### config.mk
export PLATFORM = ihp-sg13g2
export DESIGN_NAME = hazard_scoreboard_unit
export DESIGN_NICKNAME = d
export VERILOG_FILES = /design/src/rtl/hazard_scoreboard_unit.sv
export SDC_FILE = /design/constraint.sdc
export NUM_CORES = 1
export LEC_CHECK = 0
export BUFFER_PORTS_ARGS = -buffer_cell sg13g2_buf_2
export CORE_UTILIZATION = 56
export CTS_BUF_LIST = sg13g2_buf_4
export DETAILED_ROUTE_END_ITERATION = 10
export MAX_ROUTING_LAYER = Metal4
export PLACE_DENSITY = 0.84
export SLEW_MARGIN = 5
export SYNTH_ARGS = -nofsm -noshare
export SYNTH_HDL_FRONTEND = slang
export SYNTH_SLANG_ARGS = --single-unit
### constraint.sdc
create_clock -name clk -period 1.6 [get_ports clk]
set_input_delay 0.16 -clock clk [delete_from_list [all_inputs] [get_ports clk]]
set_output_delay 0.16 -clock clk [all_outputs]
set_load 0.1 [all_outputs]
### src/rtl/hazard_scoreboard_unit.sv
// Pipeline hazard controller for the 5-stage RV core.
// Handles load-use, early-branch operand and data-memory-wait hazards.
// A registered scoreboard tracks the destinations of in-flight mul/div ops.
module hazard_scoreboard_unit #(
  parameter int NUM_REGS        = 32,
  parameter int REG_AW          = 5,
  parameter int MAX_MD_INFLIGHT = 2,
  parameter int CNT_W           = 3
) (
  input  logic                clk,
  input  logic                reset,
  input  logic [REG_AW-1:0]   d_rs1,
  input  logic [REG_AW-1:0]   d_rs2,
  input  logic [REG_AW-1:0]   d_rd,
  input  logic                d_use_rs1,
  input  logic                d_use_rs2,
  input  logic                d_we,
  input  logic                d_need_rs_early,
  input  logic                d_is_md,
  input  logic [REG_AW-1:0]   e_rs1,
  input  logic [REG_AW-1:0]   e_rs2,
  input  logic [REG_AW-1:0]   e_rd,
  input  logic                e_we,
  input  logic                e_load,
  input  logic                e_md_issue,
  input  logic [REG_AW-1:0]   m_rd,
  input  logic                m_we,
  input  logic                m_load,
  input  logic [REG_AW-1:0]   w_rd,
  input  logic                w_we,
  input  logic                md_done,
  input  logic [REG_AW-1:0]   md_rd,
  input  logic                dmem_stall,
  input  logic                bj_taken,
  output logic                stall_fetch,
  output logic                stall_decode,
  output logic                flush_decode,
  output logic                stall_execute,
  output logic                flush_execute,
  output logic                stall_memory,
  output logic                flush_memory,
  output logic                flush_writeback,
  output logic [1:0]          fwd_rs1_d,
  output logic [1:0]          fwd_rs2_d,
  output logic [1:0]          fwd_rs1_e,
  output logic [1:0]          fwd_rs2_e,
  output logic [CNT_W-1:0]    md_inflight,
  output logic [NUM_REGS-1:0] sb_pending
);

  localparam int REG_SPAN = 2 ** REG_AW;

  logic [NUM_REGS-1:0] sb_pending_q, sb_pending_d;
  logic [CNT_W-1:0]    md_inflight_q, md_inflight_d;
  logic [REG_SPAN-1:0] pend_ext;
  logic                d_v1, d_v2;
  logic                ld_stall, br_stall, sb_stall, md_full_stall;
  logic                issue_acc, md_dec;

  // Priority: memory stage result, then MD completion, then writeback, else RF.
  function automatic logic [1:0] fwd_sel(
    input logic              valid,
    input logic [REG_AW-1:0] rs,
    input logic [REG_AW-1:0] m_rd_i,
    input logic              m_we_i,
    input logic [REG_AW-1:0] md_rd_i,
    input logic              md_done_i,
    input logic [REG_AW-1:0] w_rd_i,
    input logic              w_we_i
  );
    if (valid && m_we_i && rs == m_rd_i)          return 2'b10;
    else if (valid && md_done_i && rs == md_rd_i) return 2'b11;
    else if (valid && w_we_i && rs == w_rd_i)     return 2'b01;
    else                                          return 2'b00;
  endfunction

  // Zero-extend the scoreboard so any REG_AW-wide address can index it.
  always_comb begin
    pend_ext                 = '0;
    pend_ext[NUM_REGS-1:0]   = sb_pending_q;
  end

  // Hazard detection, stall/flush generation and forward selects.
  always_comb begin
    d_v1 = d_use_rs1 && (d_rs1 != '0);
    d_v2 = d_use_rs2 && (d_rs2 != '0);

    ld_stall = e_load && (e_rd != '0) &&
               ((d_v1 && d_rs1 == e_rd) || (d_v2 && d_rs2 == e_rd));

    br_stall = d_need_rs_early &&
               ((d_v1 && ((e_we && d_rs1 == e_rd) || (m_load && d_rs1 == m_rd))) ||
                (d_v2 && ((e_we && d_rs2 == e_rd) || (m_load && d_rs2 == m_rd))));

    // A completing MD op resolves its own RAW hazard via the 11 forward path.
    sb_stall = (d_v1 && pend_ext[d_rs1] && !(md_done && md_rd == d_rs1)) ||
               (d_v2 && pend_ext[d_rs2] && !(md_done && md_rd == d_rs2)) ||
               (d_we && (d_rd != '0) && pend_ext[d_rd]);

    md_full_stall = d_is_md && (md_inflight_q == CNT_W'(MAX_MD_INFLIGHT)) && !md_done;

    stall_execute   = dmem_stall;
    stall_memory    = dmem_stall;
    stall_decode    = ld_stall | br_stall | sb_stall | md_full_stall | dmem_stall;
    stall_fetch     = stall_decode;
    flush_decode    = bj_taken & ~stall_decode;
    flush_execute   = stall_decode & ~dmem_stall;
    flush_memory    = 1'b0;
    flush_writeback = dmem_stall;

    fwd_rs1_d = fwd_sel(d_v1, d_rs1, m_rd, m_we, md_rd, md_done, w_rd, w_we);
    fwd_rs2_d = fwd_sel(d_v2, d_rs2, m_rd, m_we, md_rd, md_done, w_rd, w_we);
    fwd_rs1_e = fwd_sel(e_rs1 != '0, e_rs1, m_rd, m_we, md_rd, md_done, w_rd, w_we);
    fwd_rs2_e = fwd_sel(e_rs2 != '0, e_rs2, m_rd, m_we, md_rd, md_done, w_rd, w_we);
  end

  // Scoreboard and outstanding-count next state; a same-cycle set beats the clear.
  always_comb begin
    issue_acc    = e_md_issue && !dmem_stall;
    md_dec       = md_done && (md_inflight_q != '0);
    sb_pending_d = sb_pending_q;
    for (int i = 1; i < NUM_REGS; i++) begin
      if (md_done && md_rd == REG_AW'(i))   sb_pending_d[i] = 1'b0;
      if (issue_acc && e_rd == REG_AW'(i))  sb_pending_d[i] = 1'b1;
    end
    sb_pending_d[0] = 1'b0;

    md_inflight_d = md_inflight_q;
    if (issue_acc && !md_dec)      md_inflight_d = md_inflight_q + 1'b1;
    else if (md_dec && !issue_acc) md_inflight_d = md_inflight_q - 1'b1;
  end

  // State registers, cleared asynchronously.
  always_ff @(posedge clk or negedge reset) begin
    if (!reset) begin
      sb_pending_q  <= '0;
      md_inflight_q <= '0;
    end else begin
      sb_pending_q  <= sb_pending_d;
      md_inflight_q <= md_inflight_d;
    end
  end

  assign sb_pending  = sb_pending_q;
  assign md_inflight = md_inflight_q;

endmodule

## Yosys cells after proc, flatten, opt, wreduce, memory -nomap -nowiden

Index checks and enable logic that the tools add are counted.

- Word-level logic and storage cells: 370
- Input port bits: 61
- Output and inout bits: 51
- Flip-flop bits (word level): 34

- Bitwise gates (word level): 8
- Equal/unequal tests: 79
- Add/subtract/negate cells: 2
- Order comparisons: 3
- Reductions and logical operators: 164
- Mux-type cells: 82

Operator list:

| kind | count |
|---|---|
| $eq 5x5->1 const B | 32 |
| $logic_and 1x1->1 | 113 |
| $eq 5x4->1 const B | 16 |
| $eq 5x5->1 | 16 |
| $mux 1 | 69 |
| $reduce_bool 2->1 | 32 |
| $eq 5x3->1 const B | 8 |
| $reduce_bool 5->1 | 6 |
| $eq 5x2->1 const B | 4 |
| $lt 5x6->1 const B | 3 |
| $mux 2 | 8 |
| $bmux 1 s5 | 3 |
| $eq 5x1->1 const B | 2 |
| $logic_not 1->1 | 6 |
| $logic_or 1x1->1 | 6 |
| $mux 3 | 2 |
| $or 1x1->1 | 4 |
| $add 3x1->3 const B | 1 |
| $eq 3x2->1 const B | 1 |
| $reduce_bool 3->1 | 1 |
| $sub 3x1->3 const B | 1 |
| $and 1x1->1 | 2 |
| $not 1->1 | 2 |

## Depth between registers and ports, before layout

Gate-level depths: netlist of the first run.

- Depth in word-level cells: 12
- Depth in mapped cells: 9
- Mapped depth without buffers: 6

## Least setup slack after synthesis of the first run

Ideal clock, no wire load.

- Kind: reg2out
- Start point: register sb_pending_q[22], in the netlist sb_pending[22]
- End point: output port stall_fetch
- Buffers on the path: 1
- Cell stages (with the launch flop): 8
- Path slack: -0.554 ns
- Arrival: 1.994 ns
- Required time: 1.440 ns
- Path through: dfrbpq_1 > mux4_1 > mux2_1 > a22oi_1 > a221oi_1 > nor4_2 > nand2_1 > buf_1

- Cells in the longest elaborated chain, start to end: 9
- Elaborated cells between the ends (all ways): 16
- Classes of those cells: mux (6); bitwise (3); reduce/logical (7)

RTL lines:

| element | line | source |
|---|---|---|
| start, declared | 53 | `logic [NUM_REGS-1:0] sb_pending_q, sb_pending_d;` |
| start signal, assigned | 139 | `sb_pending_q <= sb_pending_d;` |
| $bmux 1 s5, on equally long branches | 96, 97 |  |
| $mux 1, on equally long branches | 96, 97 |  |
| $logic_and 1x1->1, on equally long branches (2 in series) | 96, 97 |  |
| $logic_or 1x1->1 | 96 | `sb_stall = (d_v1 && pend_ext[d_rs1] && !(md_done && md_rd == d_rs1)) \|\|` |
| $logic_or 1x1->1 (*) | 97 | `(d_v2 && pend_ext[d_rs2] && !(md_done && md_rd == d_rs2)) \|\|` |
| $or 1x1->1 (*) (3 in series) | 104 | `stall_decode = ld_stall \| br_stall \| sb_stall \| md_full_stall \| dmem_stall;` |
| end, declared | 35 | `output logic stall_fetch,` |

Every way passes the cells marked *; elsewhere a longest branch is shown, timed or not. The select of a mux whose other input is x is not followed.

## Worst setup path in the final report of the first run

- Start point: register sb_pending_q[4], in the netlist sb_pending[4]
- End point: output port flush_execute

- Cells in the longest elaborated chain, start to end: 10
- Elaborated cells between the ends (all ways): 17
- Classes of those cells: mux (6); bitwise (4); reduce/logical (7)

RTL lines:

| element | line | source |
|---|---|---|
| $bmux 1 s5, on equally long branches | 96, 97 |  |
| $mux 1, on equally long branches | 96, 97 |  |
| $logic_and 1x1->1, on equally long branches (2 in series) | 96, 97 |  |
| $logic_or 1x1->1 | 96 |  |
| $logic_or 1x1->1 (*) | 97 |  |
| $or 1x1->1 (*) (3 in series) | 104 |  |
| $and 1x1->1 (*) | 107 | `flush_execute = stall_decode & ~dmem_stall;` |
| end, declared | 39 | `output logic flush_execute,` |

Marked as above.

==> summary by stage, run 1 <==
Logic synthesis
After synthesis, the mean cell area works out to 15.6 um2. In the post-synthesis netlist, the biggest area contributors are sg13g2_dfrbpq_1 (27%), sg13g2_mux4_1 (13%), sg13g2_xor2_1 (12%). The most used flip-flop cell after synthesis is sg13g2_dfrbpq_1. The number of instances in the synthesized netlist is 403. After synthesis, the netlist uses 32 different library cells. The mapped cell area is 6270 um2. Of the post-synthesis cell area, the dominant cell type holds 0.265. The count of warnings emitted by yosys is 1. After synthesis, the most frequently instantiated cells are sg13g2_o21ai_1 (71), sg13g2_xor2_1 (52), sg13g2_dfrbpq_1 (34). The synthesized design contains 34 register bits.

Of all cell types, the one taking the most synthesized area is sg13g2_dfrbpq_1. The register area share after synthesis is 0.265. Among all cell types in the netlist, the one instantiated most often is sg13g2_o21ai_1.

Run
The tool flagged a number of max-cap violations equal to 0.

Worst setup path
The sort of element at the start of the critical path is a register. The critical path is of the reg -> out type. The worst reg2reg path depth is 5. The reg-to-reg critical path endpoint is md_inflight[1]$_DFFE_PN0P_. The critical path goes through mux4_1 > mux2_1 > a22oi_1 > a221oi_1 > nor4_2 > buf_1 > a21oi_2 > buf_16. The critical path ends at flush_execute. Data on the critical path arrives at its endpoint at 1.49 ns. The largest fanout of any net on the critical path is 5. The launch point of the critical path is sb_pending[4]$_DFFE_PN0P_. STA classifies the critical path endpoint as a primary output. Data on the critical path is required at its endpoint by 1.44 ns. The setup check on the worst reg-to-reg path leaves a slack of 0.83 ns. The largest single stage delay on the critical path is 0.21 ns. In this run the critical register-to-register path is launched from md_inflight[0]$_DFFE_PN0P_. The slowest stage of the critical path is the sg13g2_dfrbpq_2 cell.

Timing
The number of hold violations in the final report is 0. The summed negative setup slack over all endpoints is -0.100 ns. Derived from the worst setup path, the maximum achievable clock frequency is 607 MHz. The relative max-transition margin is 0.864. In the finished design, the share of the clock period the worst path needs comes to 1.03. The final period demand of the worst path is 1.65 ns. For the final database, setup skew stands at 0.0000450 ns.

The total count of max-transition violations in the final report was 0. At the pin with the least slew margin, the transition time is 0.340 ns. The final setup violation count is 4.

Setup slack on the critical path of the routed design comes to -0.0468 ns. Setup repair after global routing could not meet its margin everywhere. The number of max-fanout violations in the final report came to 0.

Detailed routing
The routed design has 17.8 mm of wire. The routed length per instance is 32.5 um. The final antenna-violating net count is 0. The remaining routing DRC violations is 0.

The first-pass detailed-route iteration total is 5. Summing over every cut layer, the via total after detailed routing is 3810. Using the TritonRoute via totals, the vias-per-cell ratio works out to 6.97. The count of routing violations after the opening detailed-route iteration is 388.

Global routing
The first global-routing pass estimated 26.8 mm of wire. In the global route stage, overall resource usage came out at 0.168. The initial antenna violation count was 0. The via count of the first global-routing pass is 3744. Entering global routing, the biggest net connects 9 pins. The total congestion overflow after global routing is 0.

Placement
Timing analysis after detailed placement gives a worst setup slack of -0.0106 ns. The placer's final routability congestion estimate is 0.684. Input and output buffers added on the ports amount to 109.

The placed wire-length estimate after detailed placement is 13.9 mm.

Hold path
The path class of the tightest hold or removal check is in -> async.

Run status
The flow ran to the end, but the final reports show violations. The checks that failed: setup timing.

Pwr
For this design the total switching power over the nets is 1.46 mW. Of the total power, the clock network draws 0.114. The cell area power density is 466 nW/um2. The largest voltage drop on the vdd net is 0.00338 V.

In this run the static leakage power is 244 nW. The internal power of the cells totals 2.17 mW. Of the total power, the share spent switching nets is 0.402.

The power consumption is 3.63 mW. The power share of the sequential group is 0.426. The combinational cell fraction of total power is 0.460.

Floorplan
112 I/O pins were placed. From left edge to right edge, the die measures 141 um. The initial cell density of the core is 0.585.

During tapcell insertion the tool placed 0 well taps. The region available for standard cell placement spans 10700 um2. The die outline height is 141 um.

The floorplan step defined a die boundary enclosing 19800 um2. The initialized floorplan defines 27 standard-cell rows.

CTS
TritonCTS built the clock tree. The clock latency of the later-clocked register in the worst-skew pair is 0.22 ns. Counting the buffers created by CTS gives 9.

The H-tree generated during clock tree synthesis spans 3 levels. The clock transition at the registers of the reported paths is 0.04 ns. The maximum number of buffers from clock root to sink is 2. Counting every sink on the clock net gives 34.

The tree is rooted in a sg13g2_buf_4.

Finish
The fraction of the core area covered by cells at the end of the flow is 0.726. The repair_antennas step left the layout with diodes totalling 0. In the final design database the tool counted 604 nets. Of the cells placed in the final design, the portion with a size suffix greater than 1 is 0.327. Compared with the post-synthesis result, the final layout area differs by 24.2%.
==> stage by stage <==
step	cells	cell area (um2)	hold slack, ns
floorplan	404	6510	0.257
global placement	500	7320	0.314
detailed placement	500	7320	0.315
CTS	545	7780	0.150
global route	547	7790	0.148
finish	547	7790	0.161
==> state kept, by name, summed over array words and instances (netlist names) <==
| signal | flops |
|---|---|
| sb_pending | 31 |
| md_inflight | 3 |
==> cell usage in the layout, fill, tap and decap left out, drive strengths merged <==
master,synthesis,layout
nand2b,10,10
tielo,1,2
a21o,5,5
a22oi,4,4
buf,42,179
a21oi,11,11
and3,1,1
inv,9,15
or2,2,2
mux4,22,22
and4,6,6
mux2,8,8
nor2,17,17
xnor2,19,19
xor2,52,52
nand2,18,18
a221oi,4,4
nand3,15,15
and2,3,3
or3,1,1
o21ai,71,71
nor2b,8,8
dfrbpq,34,34
nor3,12,12
nor4,15,15
nand3b,1,1
or4,2,2
nand4,10,10
==> worst min path at each step <==
stage	startpoint	to	slack (ns)	cells past startpoint
final	reset	sb_pending[11]$_DFFE_PN0P_	0.16	1
after global routing	reset	sb_pending[26]$_DFFE_PN0P_	0.15	1
after CTS	reset	sb_pending[11]$_DFFE_PN0P_	0.15	1
after detailed placement	sb_pending[19]$_DFFE_PN0P_	sb_pending[19]$_DFFE_PN0P_	0.31	2
after global placement	sb_pending[19]$_DFFE_PN0P_	sb_pending[19]$_DFFE_PN0P_	0.31	2
after floorplan	reset	md_inflight[2]$_DFFE_PN0P_	0.26	0
==> metal layers <==
layer   track usage  up-vias  share of wire  routed length, um
Metal5            -        -              0                  0
Metal3        0.180      252           0.44               7770
Metal4       0.0136        0          0.080               1420
Metal2        0.305     1779           0.48               8590
Metal1            -     1779              -                  -
==> power by group through the flow <==
stage | clock (mW) | combinational [mW] | sequential (mW)
after floorplan | 0 | 0.627 | 2.07
after detailed placement | 0 | 1.53 | 1.58
final | 0.414 | 1.67 | 1.55
after global routing | 0.457 | 1.74 | 1.56
after global placement | 0 | 1.50 | 1.57
after CTS | 0.423 | 1.65 | 1.54
==> cell type report <==
class                   count  area, um2
inverters                   9       49.0
tie cells                   2       14.5
clock inverters             6       32.7
fillers                   496       2940
repair buffers            170       1730
clock buffers               9        131
multi-input cells         317       4110
flip-flops and latches     34       1730
==> cells by family (layout without fill, tap and decap cells) <==
| family | after synthesis | after routing | share of synthesized area |
|---|---|---|---|
| other | 1 | 2 | 0.00116 |
| muxes | 30 | 30 | 0.157 |
| AOI/OAI and AO/OA | 95 | 95 | 0.145 |
| and+or+nand+nor | 121 | 121 | 0.188 |
| buffers and inverters | 51 | 194 | 0.0798 |
| xor gates and xnor gates | 71 | 71 | 0.164 |
| DFF | 34 | 34 | 0.265 |
==> worst max-delay path, delay by kind of cell, from the launching register on <==
kind,cells,cell delay (ns)
mux,2,0.30
buf+inv,2,0.24
flops,1,0.21
compound gates,3,0.31
simple gates,1,0.20
==> what timing repair did <==
action	4_1_cts	5_1_grt
setup buffers	30	2
cloned	0	0
pin swaps	2	2
resized for setup	2	0
endpoints found under the setup margin	4	4
hold buffers	0	0
(Power assumes the default switching activity.)
==> run 2: changes to the inputs <==
Settings changed: CORE_ASPECT_RATIO set to 2, MAX_ROUTING_LAYER Metal4 to not set.
==> run 2 against run 1 <==
Compared with the run above: clock skew barely moved; register-to-register slack got worse by 0.04 ns; fmax fell by 4.0%; cell area rose by 1.1%; power rose by 0.42%; via count rose by 7.7%; global-route usage fell by 3.3 points; non-clock buffer count rose by 10; final cell count rose by 1.8%; the run still ends with setup timing unresolved; sequential share of layout area fell by 0.24 points; die area rose by 2.3%; combinational power barely moved; largest cell class unchanged.
==> summary by stage, run 2 (synthesis gave the netlist of run 1 again) <==
Floorplan
The number of tap cells inserted is 0 (unchanged). The die outline height was 185 um (+31%). The I/O pin count is 112 (unchanged). The total core area was 11000 um2 (+2.2%). The horizontal die dimension is 110 um (-22%). The initial cell density of the core was 0.572 (-0.0128).

The number of placement rows is 39 (+44%). The area of the die was 20300 um2 (+2.3%).

Finish
The number of antenna repair diodes is 0 (unchanged). The count of fill cells added during filler insertion was 501 (+1.0%). The net count of the finished layout is 614 (+1.7%). The area occupied by multi-input gates was 4110 um2 (unchanged). The library cell used most frequently in the layout, excluding fill and tap cells, is sg13g2_buf_2. The area used by sequential logic in the layout came to 1730 um2 (unchanged). The number of flip-flops under the largest register name is 31 (unchanged). In the layout the commonest cells are sg13g2_buf_2 (114), sg13g2_o21ai_1 (71), sg13g2_buf_1 (55), sg13g2_xor2_1 (52), sg13g2_dfrbpq_2 (33). The fraction of the core area covered by cells at the end of the flow came to 0.718 (-0.00792). Compared with the post-synthesis result, the final layout area differs by 25.6%. The fraction of final layout cells with drive strength greater than 1 is 0.314 (-0.0131).

Pwr
The power consumption is 3.65 mW (+0.42%). The total net switching power is 1.48 mW (+1.8%). The largest voltage drop on the vdd net is 0.0121 V (+260%). The leakage power total was 253 nW (+3.4%). The internal power came to 2.16 mW (-0.48%). The combinational cell fraction of total power is 0.464 (+0.004). The part of the power in the clock network is 0.118 (+0.004). The switching share of total power is 0.407 (+0.00534). The cell area power density is 463 nW/um2 (-0.69%). The power share of the sequential group came to 0.418 (-0.008).

Global routing
The initial antenna violation count was 0 (unchanged). The total global routing track utilization is 0.135 (-0.0332). The total congestion overflow after global routing was 0 (unchanged). The maximum number of pins on one net before global-route repair is 9 (unchanged). The wire length of the first global-routing pass is 28.9 mm (+8.1%). The via count of the first global-routing pass is 3751 (+0.19%).

Placement
The post-place setup slack is -0.0618 ns (-0.0512 ns). The placer's final routability congestion estimate came to 0.590 (-14%). The placed wire-length estimate after detailed placement was 15.6 mm (+12%).

The count of buffers inserted at the top-level ports is 109 (unchanged).

Detailed routing
The first-pass detailed-route iteration total was 5 (unchanged). The final antenna-violating net count was 0 (unchanged). The detail-routed via count per cell is 7.37 (+5.8%). The count of routing violations after the opening detailed-route iteration is 493 (+27%). The total number of vias was 4103 (+7.7%). The remaining routing DRC violations is 0 (unchanged). The routed length per instance is 35.7 um (+9.8%). The sum of routed wire length over all layers is 19.9 mm (+12%).

CTS
The number of hold buffers added after CTS is 0 (unchanged). The maximum number of buffers from clock root to sink was 2 (unchanged). The number of H-tree levels is 3 (unchanged). The root buffer selected by CTS is sg13g2_buf_4.

The clock latency of the later-clocked register in the worst-skew pair was 0.22 ns (about the same). The total number of clock tree sinks is 34 (unchanged). The clock transition at the registers of the reported paths is 0.04 ns (about the same). The TritonCTS clock tree is built. The total clock buffers created by CTS is 9 (unchanged).

Timing
The smallest setup slack after layout is -0.116 ns (-0.0695 ns). The summed negative setup slack over all endpoints is -0.340 ns (-0.240 ns). The total count of max-transition violations in the final report came to 0 (unchanged).

The relative max-transition margin is 0.877 (+0.0130). The final period demand of the worst path was 1.72 ns (+0.0695 ns). The portion of the clock cycle consumed by the worst path in the final layout is 1.07 (+0.0434). Setup repair after global routing could not meet its margin everywhere. The number of max-fanout violations in the final report was 0 (unchanged). The final setup violation count came to 4 (unchanged). The maximum clock skew at final layout was 0.0000400 ns (-0.00000507 ns).

The slew at the pin closest to its max-slew limit is 0.308 ns (-0.0327 ns). The top achievable clock speed was 583 MHz (-4.0%). The number of hold violations in the final report came to 0 (unchanged). The worst hold slack is 0.195 ns (+0.0344 ns).

Worst setup path
The worst reg2reg path depth is 5 (unchanged). The worst setup slack for register-to-register paths is 0.79 ns (-0.04 ns). The arrival time of the worst setup path was 1.56 ns (+0.07 ns).

The reg-to-reg critical path endpoint is md_inflight[0]$_DFFE_PN0P_. The required time at the endpoint of the critical path is 1.44 ns (about the same). The launch point of the critical path is sb_pending[6]$_DFFE_PN0P_. The worst setup path is of the reg -> out kind. The worst setup path is captured at a primary output.

The source of the worst register-to-register timing path is md_inflight[1]$_DFFE_PN0P_. The largest fanout of any net on the critical path is 3 (-2). The sort of element at the start of the critical path is a register.

Hold path
The path category of the worst min-delay check is in -> async.

Run status
The checks that failed: setup timing. The run finished, with violations left.

Run
The max-capacitance violation count is 0 (unchanged).
==> run 2: cell count changes in the layout (fill, tap and decap cells not counted), sizes merged <==
cell  change
buf      +10
==> run 2: through the flow <==
| stage | instances | cell area (um2) |
|---|---|---|
| after floorplan | 404 | 6510 |
| after global placement | 521 | 7540 |
| after detailed placement | 521 | 7540 |
| after CTS | 555 | 7860 |
| after global routing | 557 | 7880 |
| final | 557 | 7880 |
==> run 2: layer usage <==
metal / track usage / wire [um]
Metal4: 0.0328 / 2840
Metal5: 0 / 26
Metal3: 0.142 / 6430
Metal2: 0.407 / 10600
==> run 2: what timing repair did <==
item	in CTS	in global routing
gates resized for setup	4	0
endpoints found under the setup margin	4	4
pin swaps	3	2
setup buffers	19	2
==> run 2: worst max path at each step <==
stage | slack [ns] | end
after floorplan | -0.17 | fwd_rs2_d[0]
after global placement | -0.04 | flush_decode
after detailed placement | -0.06 | flush_decode
after CTS | -0.06 | flush_decode
after global routing | -0.18 | flush_decode
final | -0.12 | flush_decode
==> run 2: power by group through the flow <==
stage          registers (mW)  logic [mW]  clock network (mW)
2_1_floorplan            2.07       0.627                   0
3_3_place_gp             1.54        1.55                   0
3_5_place_dp             1.55        1.59                   0
4_1_cts                  1.51        1.66               0.424
5_1_grt                  1.54        1.76               0.462
6_report                 1.53        1.69               0.431
==> run 2: final cells by class <==
type                    instances  area share
repair buffers                180       0.230
tie cells                       2     0.00184
clock buffers                   9      0.0166
clock inverters                 6     0.00415
inverters                       9     0.00622
flip-flops and latches         34       0.219
multi-input cells             317       0.522
==> run 2: worst max-delay path, cell delays in order (launching register included) <==
cell             delay [ns]
sg13g2_dfrbpq_2        0.19
sg13g2_buf_1           0.08
sg13g2_buf_1           0.07
sg13g2_mux4_1          0.20
sg13g2_mux4_1          0.23
sg13g2_nand3b_1        0.06
sg13g2_and4_2          0.23
sg13g2_and3_2          0.18
sg13g2_buf_16          0.10
==> run 3: changes to the inputs <==
Settings changed: ABC_AREA set to 1, BUFFER_PORTS_ARGS -buffer_cell sg13g2_buf_2 to not set, CORE_UTILIZATION 56 to 60, DONT_BUFFER_PORTS set to 1, PLACE_DENSITY 0.84 to 0.76.
==> run 3 against run 2 <==
Compared with the run above: the run now ends clean; register-to-register slack worse by 0.28 ns; worst setup slack better by 0.22 ns; synthesized cell count up 63%; clock power rose by 2%; die area is 5.2% higher; first-iteration DRC count grew 41%; clock-buffer cell count unchanged; critical endpoint is now stall_fetch; largest power group is now registers.
==> summary by stage, run 3 <==
Pwr
The internal power came to 2.00 mW (-7.5%). The total net switching power is 1.62 mW (+9.4%). The cell area power density is 494 nW/um2 (+6.6%).

The part of the power in the clock network is 0.122 (+0.004). The leakage power total came to 283 nW (+12%). The largest voltage drop on the vdd net came to 0.00717 V (-41%). The combinational cell fraction of total power came to 0.425 (-0.039).

The switching share of total power is 0.448 (+0.0412). The power share of the sequential group came to 0.453 (+0.035).

CTS
The maximum number of buffers from clock root to sink is 2 (unchanged). The clock transition at the registers of the reported paths is 0.05 ns (about the same). The clock latency of the later-clocked register in the worst-skew pair came to 0.23 ns (about the same). The number of H-tree levels came to 3 (unchanged). The total number of clock tree sinks was 34 (unchanged). The number of hold buffers added after CTS is 0 (unchanged). The TritonCTS clock tree is built. The tree is rooted in a sg13g2_buf_4. The count of buffers added by post-CTS timing repair for setup was 0 (-19). The total clock buffers created by CTS is 9 (unchanged). The post-CTS resize count was 0 (-4).

Worst setup path
The total stage count of the critical path is 12 (+4). The worst register-to-register path begins at md_inflight[1]$_DFFE_PN0P_. The most critical setup path has its startpoint at sb_pending[21]$_DFFE_PN0P_. The cell family contributing the most delay on the critical path is simple AND/OR/NAND/NOR gates. The delay of the slowest cell on the worst path was 0.20 ns (-0.03 ns). The arrival time of the worst setup path was 1.34 ns (-0.22 ns).

For this design, the slowest cell found on the critical path is sg13g2_dfrbpq_2. The required time at the endpoint of the critical path is 1.44 ns (about the same). The category of the most critical setup path is reg -> out. The critical path goes through inv_1 > nor2_1 > nor3_1 > nand2_1 > nor2b_2 > nand2_1 > nand2_1 > nand2_1 > nand2_2 > nor2_2 > inv_2 > buf_16. The worst setup slack for register-to-register paths is 0.51 ns (-0.28 ns). The largest fanout of any net on the critical path is 3 (unchanged). The capturing instance or port of the critical path is stall_fetch. The endpoint kind of the worst setup timing path is a primary output. The worst reg2reg path depth came to 5 (unchanged).

The number of buffer and inverter stages on the critical path is 3 (unchanged). The endpoint identified for the worst register-to-register timing path is md_inflight[2]$_DFFE_PN0P_. By instance count, the cell type seen most on the critical path is sg13g2_nand2_1.

The sort of element at the start of the critical path is a register.

Timing
The worst hold slack is 0.0252 ns (-0.170 ns). The number of hold violations in the final report was 0 (unchanged). The top achievable clock speed came to 667 MHz (+14%). The portion of the clock cycle consumed by the worst path in the final layout is 0.937 (-0.135). The maximum clock skew at final layout is 0.0000116 ns (-0.0000284 ns). Setup repair after global routing left no endpoint under its margin.

The slew at the pin closest to its max-slew limit was 0.468 ns (+0.160 ns). The summed negative setup slack over all endpoints is 0 ns (+0.340 ns). The final period demand of the worst path is 1.50 ns (-0.216 ns). The total count of max-transition violations in the final report came to 0 (unchanged). The final setup violation count is 0 (-4). The number of max-fanout violations in the final report is 0 (unchanged). The relative max-transition margin was 0.813 (-0.0639).

Floorplan
The I/O pin count is 112 (unchanged). The number of tap cells inserted was 0 (unchanged). The total core area is 11600 um2 (+5.9%). The initial cell density of the core is 0.619 (+0.0470). The number of placement rows is 40 (+2.6%). The horizontal die dimension is 112 um (+2.3%). The area of the die was 21300 um2 (+5.2%). The die outline height is 190 um (+2.8%).

Logic synthesis
By count the netlist is led by sg13g2_nand2_1 (147), sg13g2_inv_1 (75), sg13g2_o21ai_1 (53). Ranked by total cell area, the synthesized netlist is headed by sg13g2_dfrbpq_1 (23%), sg13g2_nand2_1 (15%), sg13g2_o21ai_1 (6.7%). The mapped cell area came to 7190 um2 (+15%).

The register area share after synthesis is 0.232 (-0.0338). The average cell area after synthesis is 11.0 um2 (-30%). Yosys instantiated no cell more often than sg13g2_nand2_1. The most used flip-flop cell after synthesis is sg13g2_dfrbpq_1. The count of warnings emitted by yosys was 1 (unchanged). sg13g2_dfrbpq_1 takes more of the synthesized area than any other cell.

The flop and latch count out of synthesis is 34 (unchanged). The fraction of post-synthesis cell area in the top cell type by area is 0.232 (-0.0338). The number of instances in the synthesized netlist is 655 (+63%). The number of distinct library cell variants in the gate-level netlist after synthesis is 33 (+3.1%).

Detailed routing
The detail-routed via count per cell is 7.08 (-3.9%). The final antenna-violating net count came to 0 (unchanged). The remaining routing DRC violations is 0 (unchanged). The first-pass detailed-route iteration total came to 5 (unchanged). The total number of vias is 4801 (+17%). The sum of routed wire length over all layers is 21.0 mm (+5.7%). The routed length per instance was 31.0 um (-13%). The count of routing violations after the opening detailed-route iteration is 695 (+41%).

Global routing
The Metal2 capacity usage during global routing is 0.380 (-0.0274). The fraction of Metal3 tracks used by global routing is 0.167 (+0.0248). The via count of the first global-routing pass is 4332 (+15%). The maximum number of pins on one net before global-route repair came to 35 (+26). The layer with the highest usage is Metal2.

The Metal4 track demand over resource in global routing is 0.0316 (-0.00119). The wire length of the first global-routing pass came to 31.6 mm (+9.3%). The initial antenna violation count was 0 (unchanged).

The total congestion overflow after global routing came to 0 (unchanged). The total global routing track utilization is 0.138 (+0.00316).

Run status
The run finished with clean final reports.

Finish
The fraction of final layout cells with drive strength greater than 1 is 0.125 (-0.189). The number of antenna repair diodes is 0 (unchanged). From synthesis to final layout, the design area changed by 2.17%. The net count of the finished layout is 734 (+20%).

The count of fill cells added during filler insertion is 718 (+43%). The number of flip-flops under the largest register name was 31 (unchanged). The most common cell after layout, fill and taps aside is sg13g2_nand2_1. Leaving out fill and tap cells, the most frequent cells in the layout are sg13g2_nand2_1 (146), sg13g2_inv_1 (80), sg13g2_o21ai_1 (53), sg13g2_nand3_1 (46), sg13g2_nor2_1 (44).

Placement
The count of buffers inserted at the top-level ports is 0 (-100%). The placed wire-length estimate after detailed placement came to 17.3 mm (+11%). The placer's final routability congestion estimate is 0.599 (+1.6%).

Run
The max-capacitance violation count was 0 (unchanged).

Hold path
The worst hold path belongs to the class in -> async.
run 3: cell count changes after synthesis, sizes merged, moves of 5 or more:
| cell | change |
|---|---|
| and4 | -6 |
| nor2b | +5 |
| inv | +76 |
| a22oi | +16 |
| nor2 | +36 |
| mux4 | -22 |
| nor4 | -5 |
| nand3 | +31 |
| o21ai | -18 |
| xor2 | -29 |
| nor3 | +33 |
| mux2 | -8 |
| nand2 | +136 |
| a21oi | +23 |
run 3: worst register-to-register path: stages, from the launching register on:
cell             delay, ns
sg13g2_dfrbpq_1       0.20
sg13g2_buf_1          0.39
sg13g2_nand2_1        0.13
sg13g2_inv_1          0.05
sg13g2_a22oi_1        0.08
sg13g2_xnor2_1        0.10
run 3: routing by layer:
metal	share of wire	wire [um]
Metal2	0.46	9650
Metal5	0.0035	73
Metal3	0.36	7490
Metal4	0.18	3810
run 3: kinds of logic (layout without fill, tap and decap cells):
kind of cell              count (synthesis)  count (layout)  synth area share
and+or+nand+nor                         340             340             0.394
buffers and inverters                   130             152             0.146
AOI/OAI and AO/OA                       112             112             0.151
xor gates and xnor gates                 38              38            0.0767
DFF                                      34              34             0.232
other                                     1               2           0.00101
run 3: through the flow:
stage / area (um2) / total power, mW / setup WS [ns] / instances / utilization
global route: 7340 / 3.77 / 0.000244 / 678 / 0.633
floorplan: 7250 / 2.95 / 0.000826 / 656 / -
global placement: 7160 / 3.17 / 0.183 / 662 / 0.616
CTS: 7330 / 3.63 / 0.0846 / 678 / 0.631
detailed placement: 7160 / 3.19 / 0.180 / 662 / 0.616
finish: 7340 / 3.63 / 0.100 / 678 / 0.633
run 3: layout make-up:
cell class	instances	area (um2)	share of cell area
clock inverters	7	38.1	0.00519
multi-input cells	490	4490	0.611
clock buffers	9	131	0.0178
flip-flops and latches	34	1710	0.233
tie cells	2	14.5	0.00198
repair buffers	51	464	0.0632
inverters	85	495	0.0674
run 3: worst min path at each step:
stage,depth (start not counted),slack (ns),endpoint
2_1_floorplan,0,0.26,md_inflight[1]$_DFFE_PN0P_
3_3_place_gp,0,0.28,sb_pending[16]$_DFFE_PN0P_
3_5_place_dp,0,0.28,sb_pending[16]$_DFFE_PN0P_
4_1_cts,0,0.03,sb_pending[16]$_DFFE_PN0P_
5_1_grt,0,0.01,sb_pending[16]$_DFFE_PN0P_
6_report,0,0.03,sb_pending[16]$_DFFE_PN0P_
run 3: power groups by stage:
stage | combinational [mW] | clock [mW] | sequential (mW)
CTS | 1.54 | 0.445 | 1.65
detailed placement | 1.53 | 0 | 1.66
floorplan | 0.645 | 0 | 2.31
global route | 1.63 | 0.479 | 1.67
global placement | 1.52 | 0 | 1.65
finish | 1.54 | 0.441 | 1.64
